$ cat src/rtl/snn_pkg.sv
// Shared SNN definitions: IMEM base addresses, spike-vector sizing, loader FSM
// state encoding and the spike-word select helper.
// No ports; imported by the loader (and by imem for the base addresses).
package snn_pkg;

   // Axon memory base per core. The same values are decoded by imem.
   localparam logic [31:0] IMEM_BASE_CORE0 = 32'h8000_0000;
   localparam logic [31:0] IMEM_BASE_CORE1 = 32'h8001_0000;

   // 256 axons per core, carried as 8 x 32-bit words.
   localparam int unsigned SPIKE_WORDS = 8;

   typedef enum logic [2:0] {
      IDLE = 3'd0,
      REQ  = 3'd1,
      GAP  = 3'd2,
      DONE = 3'd3,
      ERR  = 3'd4
   } loader_state_t;

   // Word k is vec[255-32k -: 32]: word 0 is the most significant slice,
   // matching the concatenation order IMEM uses. The base of that slice is
   // (7-k)*32, which is simply {~k, 5'b0}.
   function automatic logic [31:0] spike_word(input logic [255:0] vec,
                                              input logic [2:0]   k);
      return vec[{~k, 5'b00000} +: 32];
   endfunction

endpackage

$ cat src/rtl/spike_wb_loader.sv
// Wishbone initiator that writes a latched 256-bit spike vector into one
// core's IMEM as 8 single-word writes (REQ, then GAP, for each word), then
// pulses done_o, or pulses err_o if a word is not acknowledged in time.
// Ports: start_i/core_sel_i/spike_vec_i launch a load (sampled in IDLE only);
// busy_o/done_o/err_o report status; core_en_o is the one-hot IMEM core
// select; wbm_* is the Wishbone master port. All outputs are registered.
module spike_wb_loader
   import snn_pkg::*;
#(
   parameter logic [31:0] IMEM_BASE_0 = IMEM_BASE_CORE0,
   parameter logic [31:0] IMEM_BASE_1 = IMEM_BASE_CORE1,
   parameter int unsigned NUM_WORDS   = SPIKE_WORDS,
   parameter int unsigned ACK_TIMEOUT = 16
) (
   input  logic         wb_clk_i,
   input  logic         wb_rst_ni,
   input  logic         start_i,
   input  logic         core_sel_i,
   input  logic [255:0] spike_vec_i,
   output logic         busy_o,
   output logic         done_o,
   output logic         err_o,
   output logic [1:0]   core_en_o,
   output logic         wbm_cyc_o,
   output logic         wbm_stb_o,
   output logic         wbm_we_o,
   output logic [3:0]   wbm_sel_o,
   output logic [31:0]  wbm_adr_o,
   output logic [31:0]  wbm_dat_o,
   input  logic         wbm_ack_i
);

   localparam int unsigned     TO_W   = $clog2(ACK_TIMEOUT + 1);
   localparam logic [TO_W-1:0] TO_MAX = TO_W'(ACK_TIMEOUT);
   localparam logic [2:0]      K_LAST = 3'(NUM_WORDS - 1);

   loader_state_t   state_q;
   logic [2:0]      k_q;
   logic [TO_W-1:0] to_cnt_q;
   logic [255:0]    vec_q;
   logic [31:0]     base_q;
   logic            busy_q;
   logic            done_q;
   logic            err_q;
   logic            cyc_q;
   logic [1:0]      en_q;
   logic [31:0]     adr_q;
   logic [31:0]     dat_q;

   // Next-word values, prepared so the GAP->REQ edge can register them.
   logic [2:0]      k_d;
   logic [31:0]     adr_d;
   logic [31:0]     dat_d;
   logic [31:0]     base_d;

   always_comb begin
      k_d    = k_q + 3'd1;
      adr_d  = base_q + {27'd0, k_d, 2'b00};
      dat_d  = spike_word(vec_q, k_d);
      base_d = core_sel_i ? IMEM_BASE_1 : IMEM_BASE_0;
   end

   always_ff @(posedge wb_clk_i or negedge wb_rst_ni) begin
      if (!wb_rst_ni) begin
         state_q  <= IDLE;
         k_q      <= 3'd0;
         to_cnt_q <= '0;
         vec_q    <= '0;
         base_q   <= '0;
         busy_q   <= 1'b0;
         done_q   <= 1'b0;
         err_q    <= 1'b0;
         cyc_q    <= 1'b0;
         en_q     <= 2'b00;
         adr_q    <= '0;
         dat_q    <= '0;
      end else begin
         done_q <= 1'b0;
         err_q  <= 1'b0;
         case (state_q)
            IDLE: begin
               if (start_i) begin
                  state_q  <= REQ;
                  vec_q    <= spike_vec_i;
                  base_q   <= base_d;
                  k_q      <= 3'd0;
                  to_cnt_q <= '0;
                  busy_q   <= 1'b1;
                  en_q     <= core_sel_i ? 2'b10 : 2'b01;
                  cyc_q    <= 1'b1;
                  // vec_q is not loaded yet, so word 0 comes from the input.
                  adr_q    <= base_d;
                  dat_q    <= spike_word(spike_vec_i, 3'd0);
               end
            end
            REQ: begin
               if (wbm_ack_i) begin
                  state_q  <= GAP;
                  cyc_q    <= 1'b0;
                  to_cnt_q <= '0;
               end else if (to_cnt_q == TO_MAX) begin
                  // Counter stops here: ERR is entered instead of wrapping.
                  state_q <= ERR;
                  cyc_q   <= 1'b0;
                  err_q   <= 1'b1;
               end else begin
                  to_cnt_q <= to_cnt_q + 1'b1;
               end
            end
            GAP: begin
               // Ack is ignored here: the slave's registered ack lingers.
               if (k_q == K_LAST) begin
                  state_q <= DONE;
                  done_q  <= 1'b1;
               end else begin
                  state_q <= REQ;
                  k_q     <= k_d;
                  adr_q   <= adr_d;
                  dat_q   <= dat_d;
                  cyc_q   <= 1'b1;
               end
            end
            DONE, ERR: begin
               state_q <= IDLE;
               busy_q  <= 1'b0;
               en_q    <= 2'b00;
               adr_q   <= '0;
               dat_q   <= '0;
            end
            default: state_q <= IDLE;
         endcase
      end
   end

   // Strobe, write enable and byte lanes are all asserted exactly in REQ.
   assign busy_o    = busy_q;
   assign done_o    = done_q;
   assign err_o     = err_q;
   assign core_en_o = en_q;
   assign wbm_cyc_o = cyc_q;
   assign wbm_stb_o = cyc_q;
   assign wbm_we_o  = cyc_q;
   assign wbm_sel_o = {4{cyc_q}};
   assign wbm_adr_o = adr_q;
   assign wbm_dat_o = dat_q;

endmodule

$ cat config.mk
export PLATFORM = asap7
export DESIGN_NAME = spike_wb_loader
export DESIGN_NICKNAME = d
export VERILOG_FILES = /design/src/rtl/snn_pkg.sv /design/src/rtl/spike_wb_loader.sv
export SDC_FILE = /design/constraint.sdc
export NUM_CORES = 1
export LEC_CHECK = 0
export BUFFER_PORTS_ARGS = -buffer_cell BUFx4_ASAP7_75t_R
export CORE_ASPECT_RATIO = 1.4
export CORE_MARGIN = 1
export CORE_UTILIZATION = 60
export CORNER = TC
export DETAILED_ROUTE_END_ITERATION = 8
export GPL_TIMING_DRIVEN = 0
export PLACE_DENSITY = 0.91
export RECOVER_POWER = 50
export SYNTH_ARGS = -nofsm -noshare
export SYNTH_HDL_FRONTEND = slang
export SYNTH_SLANG_ARGS = --single-unit
$ cat constraint.sdc
# times in ps, capacitances in fF
create_clock -name wb_clk_i -period 496 [get_ports wb_clk_i]
set_input_delay 74.4 -clock wb_clk_i [delete_from_list [all_inputs] [get_ports wb_clk_i]]
set_output_delay 74.4 -clock wb_clk_i [all_outputs]
set_load 1 [all_outputs]
$ cat asap7_excerpts/config.mk
# Some lines of asap7/config.mk
# The design's config.mk overrides what is set with ?=.
export DONT_USE_CELLS          = *x1p*_ASAP7* *xp*_ASAP7*
export DONT_USE_CELLS          += SDF* ICG*
export PLACE_DENSITY ?= 0.60
export MIN_ROUTING_LAYER       ?= M2
export MIN_CLK_ROUTING_LAYER   ?= M4
export MAX_ROUTING_LAYER       ?= M7
$ cat asap7_excerpts/tech.lef
# Some lines of asap7/lef/asap7_tech_1x_201209.lef
LAYER M2
  TYPE ROUTING ;
  DIRECTION HORIZONTAL ;
  WIDTH 0.018 ;
  PITCH 0.045 0.036 ;
END M2
LAYER M3
  TYPE ROUTING ;
  DIRECTION VERTICAL ;
  PITCH 0.036 ;
  WIDTH 0.018 ;
END M3
LAYER M4
  TYPE ROUTING ;
  DIRECTION HORIZONTAL ;
  PITCH 0.048 ;
  WIDTH 0.024 ;
END M4
LAYER M5
  TYPE ROUTING ;
  DIRECTION VERTICAL ;
  PITCH 0.048 ;
  WIDTH 0.024 ;
END M5
LAYER M6
  TYPE ROUTING ;
  DIRECTION HORIZONTAL ;
  PITCH 0.064 ;
  WIDTH 0.032 ;
END M6
LAYER M7
  TYPE ROUTING ;
  DIRECTION VERTICAL ;
  PITCH 0.064 ;
  WIDTH 0.032 ;
  TYPE ROUTING ;
  DIRECTION VERTICAL ;
END M7
# Some lines of asap7/lef/asap7sc7p5t_28_R_1x_220121a.lef
SITE asap7sc7p5t
  CLASS CORE ;
  SIZE 0.054 BY 0.270 ;
END asap7sc7p5t
$ cat asap7_excerpts/setRC.tcl
# Some lines of asap7/setRC.tcl
# Resistance in kohm and capacitance in fF, per um of wire. Final timing uses extracted values instead.
set_layer_rc -layer M2 -resistance 4.62311E-02 -capacitance 1.84542E-01
set_layer_rc -layer M3 -resistance 3.63251E-02 -capacitance 1.53955E-01
set_layer_rc -layer M4 -resistance 2.03083E-02 -capacitance 1.89434E-01
set_layer_rc -layer M5 -resistance 1.93005E-02 -capacitance 1.71593E-01
set_layer_rc -layer M6 -resistance 1.18619E-02 -capacitance 1.76146E-01
set_layer_rc -layer M7 -resistance 1.25311E-02 -capacitance 1.47030E-01
set_wire_rc -signal -resistance 3.23151E-02 -capacitance 1.73323E-01
set_wire_rc -clock -resistance 5.13971E-02 -capacitance 1.44549E-01
$ cat asap7_excerpts/cells.lib
/* An excerpt, not the whole library; the values are those that the flow read. It holds, for a
   selection of cell families, the type with the most instances after synthesis of the first run. It
   also covers part of the worst setup path after synthesis of the first run. Delay tables are given
   for some arcs of that path, cut to the rows and columns near its slews and loads. Of an arc's
   conditions, only those that set its delay on the path are kept. The other tables are samples, cut
   to their first index points. All files have the units and conditions of the first. Everything
   else is left out. */
/* asap7/lib/NLDM/asap7sc7p5t_AO_RVT_TT_nldm_211120.lib.gz */
library (asap7sc7p5t_AO_RVT_TT_nldm_211120) {
  delay_model : table_lookup;
  capacitive_load_unit (1,ff);
  leakage_power_unit : "1pW";
  time_unit : "1ps";
  voltage_unit : "1V";
  nom_temperature : 25;
  nom_voltage : 0.7;
  operating_conditions (PVT_0P7V_25C) {
    process : 1;
    temperature : 25;
    voltage : 0.7;
  }
  lu_table_template (delay_template_7x7_x1) {
    variable_1 : input_net_transition;
    variable_2 : total_output_net_capacitance;
  }
  cell (AO21x1_ASAP7_75t_R) {
    area : 0.08748;
    leakage_power () {
      value : 121.333;
    }
    pin (Y) {
      direction : output;
      function : "(A1 * A2) + (B)";
      max_capacitance : 46.08;
    }
    pin (A1) {
      direction : input;
      capacitance : 0.556025;
      rise_capacitance : 0.556025;
      fall_capacitance : 0.547479;
    }
    pin (A2) {
      direction : input;
      capacitance : 0.57002;
      rise_capacitance : 0.57002;
      fall_capacitance : 0.56961;
    }
    pin (B) {
      direction : input;
      capacitance : 0.570737;
      rise_capacitance : 0.56451;
      fall_capacitance : 0.570737;
    }
  }
  cell (AO32x1_ASAP7_75t_R) {
    area : 0.11664;
    pin (Y) {
      direction : output;
      function : "(A1 * A2 * A3) + (B1 * B2)";
      max_capacitance : 46.08;
      timing () {
        related_pin : "A1";
        timing_sense : positive_unate;
        timing_type : combinational;
        when : "(A2 * A3 * B1 * !B2)";
        cell_fall (delay_template_7x7_x1) {
          index_1 ("20, 40, 80");
          index_2 ("0.72, 1.44, 2.88");
          values ( \
            "30.3594, 33.7406, 39.4078", \
            "35.1016, 38.5225, 44.2085", \
            "42.2387, 45.8623, 51.795" \
          );
        }
      }
    }
    pin (A1) {
      direction : input;
      capacitance : 0.502399;
      rise_capacitance : 0.498511;
      fall_capacitance : 0.502399;
    }
    pin (A2) {
      direction : input;
      capacitance : 0.416872;
      rise_capacitance : 0.416872;
      fall_capacitance : 0.413182;
    }
    pin (A3) {
      direction : input;
      capacitance : 0.465327;
      rise_capacitance : 0.465327;
      fall_capacitance : 0.461051;
    }
    pin (B1) {
      direction : input;
      capacitance : 0.443051;
      rise_capacitance : 0.443051;
      fall_capacitance : 0.443037;
    }
    pin (B2) {
      direction : input;
      capacitance : 0.401133;
      rise_capacitance : 0.401133;
      fall_capacitance : 0.395474;
    }
  }
}
/* asap7/lib/NLDM/asap7sc7p5t_INVBUF_RVT_TT_nldm_220122.lib.gz */
library (asap7sc7p5t_INVBUF_RVT_TT_nldm_211120) {
  lu_table_template (delay_template_7x7_x1) {
    variable_1 : input_net_transition;
    variable_2 : total_output_net_capacitance;
  }
  cell (BUFx2_ASAP7_75t_R) {
    area : 0.0729;
    leakage_power () {
      value : 136.426;
    }
    pin (Y) {
      direction : output;
      function : "A";
      max_capacitance : 92.16;
    }
    pin (A) {
      direction : input;
      capacitance : 0.534279;
      rise_capacitance : 0.534279;
      fall_capacitance : 0.53423;
    }
  }
  cell (BUFx6f_ASAP7_75t_R) {
    area : 0.1458;
    pin (Y) {
      direction : output;
      function : "A";
      max_capacitance : 184.32;
      timing () {
        related_pin : "A";
        timing_sense : positive_unate;
        timing_type : combinational;
        cell_fall (delay_template_7x7_x1) {
          index_1 ("40, 80");
          index_2 ("2.88, 5.76");
          values ( \
            "27.2737, 29.6023", \
            "35.5785, 38.1133" \
          );
        }
      }
    }
    pin (A) {
      direction : input;
      capacitance : 1.20287;
      rise_capacitance : 1.20169;
      fall_capacitance : 1.20287;
    }
  }
  cell (INVx1_ASAP7_75t_R) {
    area : 0.04374;
    leakage_power () {
      value : 51.1588;
    }
    pin (Y) {
      direction : output;
      function : "!A";
      max_capacitance : 46.08;
    }
    pin (A) {
      direction : input;
      capacitance : 0.619928;
      rise_capacitance : 0.619928;
      fall_capacitance : 0.619647;
    }
  }
}
/* asap7/lib/NLDM/asap7sc7p5t_SEQ_RVT_TT_nldm_220123.lib */
library (asap7sc7p5t_SEQ_RVT_TT_nldm_220123) {
  lu_table_template (delay_template_7x7) {
    variable_1 : input_net_transition;
    variable_2 : total_output_net_capacitance;
  }
  power_lut_template (passive_power_template_7x1) {
    variable_1 : input_transition_time;
  }
  cell (DFFASRHQNx1_ASAP7_75t_R) {
    area : 0.37908;
    leakage_power () {
      value : 288.555;
    }
    pin (QN) {
      direction : output;
      function : "IQN";
      max_capacitance : 46.08;
      timing () {
        related_pin : "CLK";
        timing_sense : non_unate;
        timing_type : rising_edge;
        cell_fall (delay_template_7x7) {
          index_1 ("5, 10");
          index_2 ("2.88, 5.76, 11.52");
          values ( \
            "67.2161, 80.6453, 102.26", \
            "68.9454, 82.3745, 103.994" \
          );
        }
      }
    }
    pin (CLK) {
      direction : input;
      capacitance : 0.462899;
      rise_capacitance : 0.462899;
      fall_capacitance : 0.461096;
      internal_power () {
        when : "(!D * !RESETN * !SETN * !QN)";
        rise_power (passive_power_template_7x1) {
          index_1 ("5, 10");
          values ( \
            "0.267014, 0.264108" \
          );
        }
      }
    }
    pin (D) {
      direction : input;
      capacitance : 0.561679;
      rise_capacitance : 0.561679;
      fall_capacitance : 0.558755;
    }
    pin (RESETN) {
      direction : input;
      capacitance : 0.73979;
      rise_capacitance : 0.73979;
      fall_capacitance : 0.737324;
    }
    pin (SETN) {
      direction : input;
      capacitance : 1.07945;
      rise_capacitance : 1.07724;
      fall_capacitance : 1.07945;
    }
    ff (IQN,IQNN) {
      clear : "!SETN";
      clocked_on : "CLK";
      next_state : "!D";
      preset : "!RESETN";
    }
  }
}
/* asap7/lib/NLDM/asap7sc7p5t_SIMPLE_RVT_TT_nldm_211120.lib.gz */
library (asap7sc7p5t_SIMPLE_RVT_TT_nldm_211120) {
  lu_table_template (delay_template_7x7_x1) {
    variable_1 : input_net_transition;
    variable_2 : total_output_net_capacitance;
  }
  cell (NOR2x1_ASAP7_75t_R) {
    area : 0.08748;
    leakage_power () {
      value : 82.0628;
    }
    pin (Y) {
      direction : output;
      function : "(!A * !B)";
      max_capacitance : 46.08;
    }
    pin (A) {
      direction : input;
      capacitance : 1.00136;
      rise_capacitance : 0.963743;
      fall_capacitance : 1.00136;
    }
    pin (B) {
      direction : input;
      capacitance : 1.01718;
      rise_capacitance : 1.01718;
      fall_capacitance : 1.01471;
    }
  }
  cell (OR4x1_ASAP7_75t_R) {
    area : 0.10206;
    pin (Y) {
      direction : output;
      function : "(A) + (B) + (C) + (D)";
      max_capacitance : 46.08;
      timing () {
        related_pin : "C";
        timing_sense : positive_unate;
        timing_type : combinational;
        cell_fall (delay_template_7x7_x1) {
          index_1 ("10, 20");
          index_2 ("0.72, 1.44");
          values ( \
            "37.0221, 41.0928", \
            "39.0437, 43.1296" \
          );
        }
      }
    }
    pin (A) {
      direction : input;
      capacitance : 0.596175;
      rise_capacitance : 0.596175;
      fall_capacitance : 0.592498;
    }
    pin (B) {
      direction : input;
      capacitance : 0.551855;
      rise_capacitance : 0.541074;
      fall_capacitance : 0.551855;
    }
    pin (C) {
      direction : input;
      capacitance : 0.547777;
      rise_capacitance : 0.537029;
      fall_capacitance : 0.547777;
    }
    pin (D) {
      direction : input;
      capacitance : 0.567232;
      rise_capacitance : 0.554792;
      fall_capacitance : 0.567232;
    }
  }
}
* Use of the excerpt's cells after synthesis of the first run
** Cells by type
- DFFASRHQNx1 :: number 312, area 118.273 um2
- AO21x1 :: number 307, area 26.856 um2
- NOR2x1 :: number 216, area 18.896 um2
- INVx1 :: number 98, area 4.287 um2
- BUFx2 :: number 93, area 6.780 um2
- AO32x1 :: number 34, area 3.966 um2
- OR4x1 :: number 20, area 2.041 um2
- BUFx6f :: number 11, area 1.604 um2
- types not in the excerpt (27) :: number 405, area 45.183 um2
- total :: number 1496, area 227.885 um2

* Worst setup path after synthesis of the first run, arc by arc
OpenSTA, ideal clock, no wires.
** Launch
- Kind :: reg-to-reg
- Launch clock arrival :: 0.0 ps
** Arc by arc
- DFFASRHQNx1 :: pins CLK->QN, edge in and out rise->fall, input slew 0.0 ps, load capacitance 7.45 fF, arc delay 85.3 ps, output arrival 85.3 ps
- BUFx6f :: pins A->Y, edge in and out fall->fall, input slew 66.9 ps, load capacitance 4.45 fF, arc delay 34.2 ps, output arrival 119.5 ps
- BUFx2 :: pins A->Y, edge in and out fall->fall, input slew 12.1 ps, load capacitance 4.82 fF, arc delay 27.5 ps, output arrival 147.0 ps
- BUFx2 :: pins A->Y, edge in and out fall->fall, input slew 20.6 ps, load capacitance 5.03 fF, arc delay 30.9 ps, output arrival 177.9 ps
- AO32x1 :: pins A1->Y, edge in and out fall->fall, input slew 21.4 ps, load capacitance 0.55 fF, arc delay 29.9 ps, output arrival 207.8 ps
- OR4x1 :: pins C->Y, edge in and out fall->fall, input slew 10.9 ps, load capacitance 0.98 fF, arc delay 38.7 ps, output arrival 246.4 ps
- AOI22x1 :: pins B1->Y, edge in and out fall->rise, input slew 15.9 ps, load capacitance 0.56 fF, arc delay 14.9 ps, output arrival 261.3 ps
** At the end point
- Arrival :: 261.3 ps
- Required time :: 467.5 ps
- Path slack :: 206.2 ps

==> flow_metrics.py, run 1 <==
metrics = {
    "final_layout": {
        "fin_nets": 2425,
        "nFillCells": 1834,
        "syn_to_final_growth_pct": 25.8,
        "multi_input_area_um2": 89.7,
        "fin_cells": 2343,
        "seq_area_um2": 118,
        "num_antenna_cells": 0,
        "drive_above_1_share_pct": 27.4,
        "layout_common_cells": "DFFASRHQNx1 (312), TIEHIx1 (312), BUFx4 (308)",
    },
    "floorplanning": {
        "coreArea_um2": 377,
        "fp.dieW_um": 18.5,
        "io_pins": 337,
        "num_rows": 85,
        "dieArea_um2": 463,
        "initial_core_util_pct": 60.5,
        "die_h_um": 25.1,
    },
    "sta": {
        "skew_ps": 7.76,
        "hold_viol": 0,
        "relSlewSlack_pct": -56.3,
        "fmax_mhz": 2800,
        "fin_crit_sh_pct": 72.1,
        "setup_viol": 0,
        "period_minus_slack_ps": 358,
        "worst_pin_slew_ps": 500,
        "finalMaxSlewViolations": 108,
        "fin_tns_setup_ps": 0,
        "grt_setup_unrepaired": "no",
    },
    "detailed_routing": {
        "routed_wl_um": 6000,
        "highest_layer": "M6",
        "ant_nets": 0,
        "drt_iter0_drc": 557,
        "wl_m2_um": 1690,
        "drt-pass1-iter-count": 4,
        "route.m4.wl_um": 887,
        "vias": 17488,
        "drcViolationCount": 0,
        "wl_m3_um": 3120,
        "via_per_inst": 7.46,
        "wl_per_cell_um": 2.56,
    },
    "pwr": {
        "powerDensity_nw_per_um2": 13700,
        "ir_drop_uv": 8000,
        "leakage_nw": 199,
    },
    "clock_network": {
        "clk_path_buf_depth": 3,
        "ctsRootBufferMaster": "BUFx8",
        "insertion_delay_ps": 88,
        "cts_resized": 0,
        "cts_setup_buffers": 0,
        "htree_levels": 1,
        "clock-sinks": 312,
        "cts_tree": "built",
        "cts.reportedPaths.clkPinSlew_ps": 21,
        "cts-buffers-inserted": 17,
        "holdBufCountCts": 1,
    },
    "flow_run": {
        "max_cap_viol_count": 1,
    },
    "synthesis": {
        "synthTopCellsByArea": "DFFASRHQNx1 (52%), AO21x1 (12%), NOR2x1 (8.3%)",
        "synthXorXnorAreaFrac_pct": 0.0704,
        "netlist_instances": 1496,
        "ys_seq_area_share_pct": 51.9,
        "yosys.area_share.simple_pct": 17.8,
        "synth-adder-area-share_pct": 0,
        "yosys.area.top_type_share_pct": 51.9,
        "ys_ff_latch": 312,
        "syn_area_per_cell_um2": 0.152,
        "synth_comb_area_leader": "compound AO/OA/AOI/OAI gates",
        "syn_area_um2": 228,
        "yosysUniqueCellTypes": 35,
        "synth_top_cell_by_area": "DFFASRHQNx1",
        "synth-compound-area-share_pct": 21.5,
        "synth_warnings": 1,
    },
    "global_route": {
        "grt_use_total_pct": 15.3,
        "first_global_vias": 16331,
        "grt_max_degree": 108,
        "gr-total-overflow": 0,
        "grt_first_pass_wirelength_um": 8970,
    },
    "status": {
        "violations": "capacitance limit, slew limit",
        "status": "finished, violations left",
    },
    "critical_path": {
        "worstRegToRegCells": 7,
        "worst-setup-path-type": "in -> async",
        "start_kind": "input pin",
        "worstPathRequired_ps": 603,
        "worstPathArrival_ps": 464,
        "crit_path_max_fanout": 107,
        "worstSetupEndpointType": "asynchronous set/reset pin",
    },
    "place": {
        "placedCellCount": 2314,
        "port_buffers": 309,
        "gp_congestion": 0.621,
        "dp_hpwl_um": 4700,
    },
    "worst_hold_path": {
        "hp-class": "in -> reg",
        "hold_depth": 2,
    },
}
## final timing paths
check | startpoint | end | slack (ps)
worst max-delay path | wb_rst_ni | vec_q[216] | 138
worst min-delay path | core_sel_i | core_en_o[0] | 3
worst max register to register | k_q[2] | wbm_dat_o[11] | 170
worst min register to register | wbm_dat_o[4] | wbm_dat_o[4] | 57
max in group wb_clk_i | k_q[2] | wbm_dat_o[11] | 170
min in group asynchronous | wb_rst_ni | vec_q[104] | 111
## synthesized netlist by cell type, drive strengths merged
library cell / number
DFFASRHQN: 312
AOI22: 21
NOR2: 216
AO21: 307
OA21: 23
TIEHI: 1
AO221: 14
AND3: 67
OAI21: 5
XNOR2: 1
OAI22: 13
AND5: 1
NOR3: 1
OR3: 48
TIELO: 1
OR4: 20
OA22: 21
AO32: 34
OA211: 22
OR2: 2
OR5: 1
INV: 100
BUF: 154
AOI21: 22
NAND2: 35
AND2: 29
AND4: 25
## cells by family (layout without fill, tap and decap cells)
kind of cell    Yosys count  count (layout)
compound gates          482             482
flops                   312             312
simple gates            445             445
buf+inv                 254             594
other cells               2             339
xor+xnor                  1               1
## report_power, final
part / switching (W) / internal [W] / leakage, nW
Clock: 0.000262 / 0.000247 / 9.62
Sequential: 0.000257 / 0.00124 / 53.3
Combinational: 0.000928 / 0.00101 / 136
Total: 0.00145 / 0.00249 / 199
## stage by stage
step / area [um2] / util, % / power (W) / hold slack [ps] / setup slack (ps)
after floorplan: 243 / - / 0.00298 / 53.2 / 206
after detailed placement: 280 / 74.3 / 0.00341 / 57.1 / 176
after CTS: 287 / 76.1 / 0.00391 / 4.26 / 176
after global placement: 279 / 74.1 / 0.00338 / 56.9 / 117
final: 287 / 76.1 / 0.00394 / 2.53 / 138
after global routing: 287 / 76.1 / 0.00403 / 0.345 / 124
## state kept, by name, indices dropped and copies added (netlist names), 2 cells and up
signal	count
vec_q	256
state_q	3
base_q	2
to_cnt_q	5
wbm_adr_o	5
core_en_o	2
k_q	3
wbm_dat_o	32
## layer usage
metal	global-route usage (%)	vias to the layer above
M7	0	-
M6	0	0
M5	4.41	6
M4	4.02	258
M3	33.7	1756
M2	32.8	9366
M1	-	6102
## worst max-delay path, stage by stage
cell and delay, ps:
BUFx2 13, BUFx2 196, BUFx24 96
## area by class of cell
class	count	share of cell area, %
Tap cell	170	1.73
Clock inverter	8	0.336
Clock buffer	20	1.95
Buffer	154	5.39
Tie cell	339	5.17
Timing Repair Buffer	312	11.3
Inverter	100	1.54
Sequential cell	312	41.3
Multi-Input combinational cell	928	31.3
Power figures use the tool's default switching activity.
==> inputs of run 2 (changes only) <==
--- a/config.mk
+++ b/config.mk
@@ -8,11 +8,11 @@
 export BUFFER_PORTS_ARGS = -buffer_cell BUFx4_ASAP7_75t_R
 export CORE_ASPECT_RATIO = 1.4
 export CORE_MARGIN = 1
-export CORE_UTILIZATION = 60
+export CORE_UTILIZATION = 57
 export CORNER = TC
 export DETAILED_ROUTE_END_ITERATION = 8
 export GPL_TIMING_DRIVEN = 0
-export PLACE_DENSITY = 0.91
+export PLACE_DENSITY = 0.88
 export RECOVER_POWER = 50
 export SYNTH_ARGS = -nofsm -noshare
 export SYNTH_HDL_FRONTEND = slang
==> constraint.sdc (replaced) <==
# times in ps, capacitances in fF
create_clock -name wb_clk_i -period 370 [get_ports wb_clk_i]
set_input_delay 55.5 -clock wb_clk_i [delete_from_list [all_inputs] [get_ports wb_clk_i]]
set_output_delay 55.5 -clock wb_clk_i [all_outputs]
set_load 1 [all_outputs]
==> run 2 against run 1 <==
Net effect: the flow still finishes with violations (capacitance limit, slew limit); combinational power grew 37%; global-route usage up 0.60 points; core utilization is 0.38 points higher; cell area grew 5.6%; first-iteration DRC count is 2.5% higher.
==> flow_metrics.py, run 2 (synthesis gave the netlist of run 1 again) <==
metrics = {
    "status": {
        "status": "finished, violations left",
        "violations": "capacitance limit, slew limit",
    },
    "pwr": {
        "ir_drop_uv": 6650,
        "switching_share_pct": 37.0,
        "powerDensity_nw_per_um2": 17800,
        "p_switching_w": 0.00199,
        "internal_power_w": 0.00339,
        "p_seq_share_pct": 37.3,
        "leakage_nw": 213,
        "clockPowerShare_pct": 13.4,
        "comb_power_share_pct": 49.3,
    },
    "clock_network": {
        "ctsRootBufferMaster": "BUFx8",
        "clock-sinks": 312,
        "cts_setup_buffers": 0,
        "cts.reportedPaths.clkPinSlew_ps": 19,
        "holdBufCountCts": 219,
        "clk_path_buf_depth": 3,
        "insertion_delay_ps": 90,
        "cts-buffers-inserted": 17,
        "cts_tree": "built",
        "htree_levels": 1,
        "cts_resized": 0,
    },
    "global_route": {
        "grt_use_total_pct": 15.9,
        "first_global_vias": 17567,
        "grt_max_degree": 113,
        "grt_first_pass_wirelength_um": 9780,
        "gr-total-overflow": 0,
    },
    "place": {
        "port_buffers": 309,
        "gp_congestion": 0.595,
        "dp_hpwl_um": 4720,
    },
    "worst_hold_path": {
        "hp-class": "in -> reg",
        "hold_depth": 3,
    },
    "final_layout": {
        "drive_above_1_share_pct": 34.1,
        "largest_reg_flops": 256,
        "syn_to_final_growth_pct": 32.8,
        "fin_nets": 2643,
        "nFillCells": 1718,
        "num_antenna_cells": 0,
        "layout_common_cells": "BUFx2 (314), DFFASRHQNx1 (312), TIEHIx1 (312)",
        "top_register": "vec_q",
        "final_common_cell": "BUFx2",
    },
    "detailed_routing": {
        "ant_nets": 0,
        "wl_per_cell_um": 2.54,
        "drt_iter0_drc": 571,
        "drcViolationCount": 0,
        "via_per_inst": 7.38,
        "vias": 18937,
        "routed_wl_um": 6520,
        "drt-pass1-iter-count": 4,
    },
    "sta": {
        "fin_tns_setup_ps": 0,
        "relSlewSlack_pct": -34.6,
        "fin_crit_sh_pct": 89.0,
        "finalMaxSlewViolations": 219,
        "fin_hold_ws_ps": 5.39,
        "hold_viol": 0,
        "fmax_mhz": 3040,
        "worst_pin_slew_ps": 431,
        "period_minus_slack_ps": 329,
        "skew_ps": 9.57,
        "grt_setup_unrepaired": "no",
        "setup_viol": 0,
    },
    "critical_path": {
        "worstPathArrival_ps": 394,
        "path_common_cell": "BUFx2",
        "cp_cell_sequence": "BUFx6f -> BUFx2 -> BUFx2 -> AO32x1 -> OR4x1 -> AOI22x1",
        "cp_slowest_cell": "DFFASRHQNx1",
        "crit_path_max_fanout": 10,
        "worstRegToRegCells": 6,
        "worst-setup-path-type": "reg -> reg",
        "worstSetupEndpointType": "register",
        "worstPathRequired_ps": 434,
        "r2r_slack_ps": 41,
        "crit_buf_inv": 3,
        "slowest_delay_ps": 92,
        "start_kind": "register",
        "cp_num_cells": 6,
        "crit_family": "buffers and inverters",
    },
    "floorplanning": {
        "initial_core_util_pct": 57.6,
        "io_pins": 337,
        "coreArea_um2": 396,
        "fp.dieW_um": 18.9,
        "die_h_um": 25.7,
        "dieArea_um2": 485,
        "num_rows": 87,
    },
    "flow_run": {
        "max_cap_viol_count": 2,
    },
}
-- run 2: changes by cell type in the layout (fill, tap and decap cells not counted), sizes merged --
cell | before | now
CKINVDC | 1 | 2
INV | 107 | 105
BUF | 486 | 707
-- run 2: worst reg2reg max path: cells and delay by family, from the launching register on --
kind / cells / stage delay (ps)
simple gates: 1 / 43
compound gates: 2 / 55
flops: 1 / 92
buf+inv: 3 / 117
-- run 2: final timing paths --
kind	startpoint	endpoint
max in group asynchronous	wb_rst_ni	vec_q[213]
worst min register to register	wbm_dat_o[13]	wbm_dat_o[13]
min in group asynchronous	wb_rst_ni	vec_q[13]
worst max register to register	k_q[0]	wbm_dat_o[7]
worst max-delay path	k_q[0]	wbm_dat_o[7]
worst min-delay path	spike_vec_i[24]	vec_q[24]
-- run 2: final cells by class --
cell class / instances / area (um2) / share of cell area (%)
multi-input combinational: 928 / 89.7 / 29.6
tap: 174 / 5.07 / 1.68
buffer: 154 / 15.4 / 5.08
sequential: 312 / 118 / 39.1
timing repair buffer: 530 / 47.6 / 15.8
clock buffer: 23 / 6.12 / 2.02
tie: 339 / 14.8 / 4.90
clock inverter: 7 / 1.15 / 0.381
inverter: 100 / 4.40 / 1.46
-- run 2: power groups by stage --
stage	clock [W]	sequential [W]	combinational, W
final	0.000721	0.00201	0.00265
after CTS	0.000716	0.00200	0.00261
after floorplan	0	0.00197	0.00203
after detailed placement	0	0.00202	0.00256
after global placement	0	0.00201	0.00252
after global routing	0.000746	0.00203	0.00273
-- run 2: per-layer routing --
layer / share of wire [%] / wire length [um] / global-route usage, %
M2: 28 / 1810 / 33.4
M3: 53 / 3430 / 35.6
M4: 15 / 978 / 4.04
M5: 4.5 / 293 / 4.67
M6: 0 / 0 / 0
M7: 0 / 0 / 0
-- run 2: through the flow --
stage	area, um2	setup slack (ps)	cells	utilization [%]	total power [W]
global route	303	35.6	2567	76.4	0.00550
global placement	279	9.78	2316	70.6	0.00453
detailed placement	280	49.1	2318	70.8	0.00458
floorplan	243	80.2	1833	-	0.00400
CTS	303	46.8	2567	76.7	0.00533
finish	303	40.6	2567	76.4	0.00538
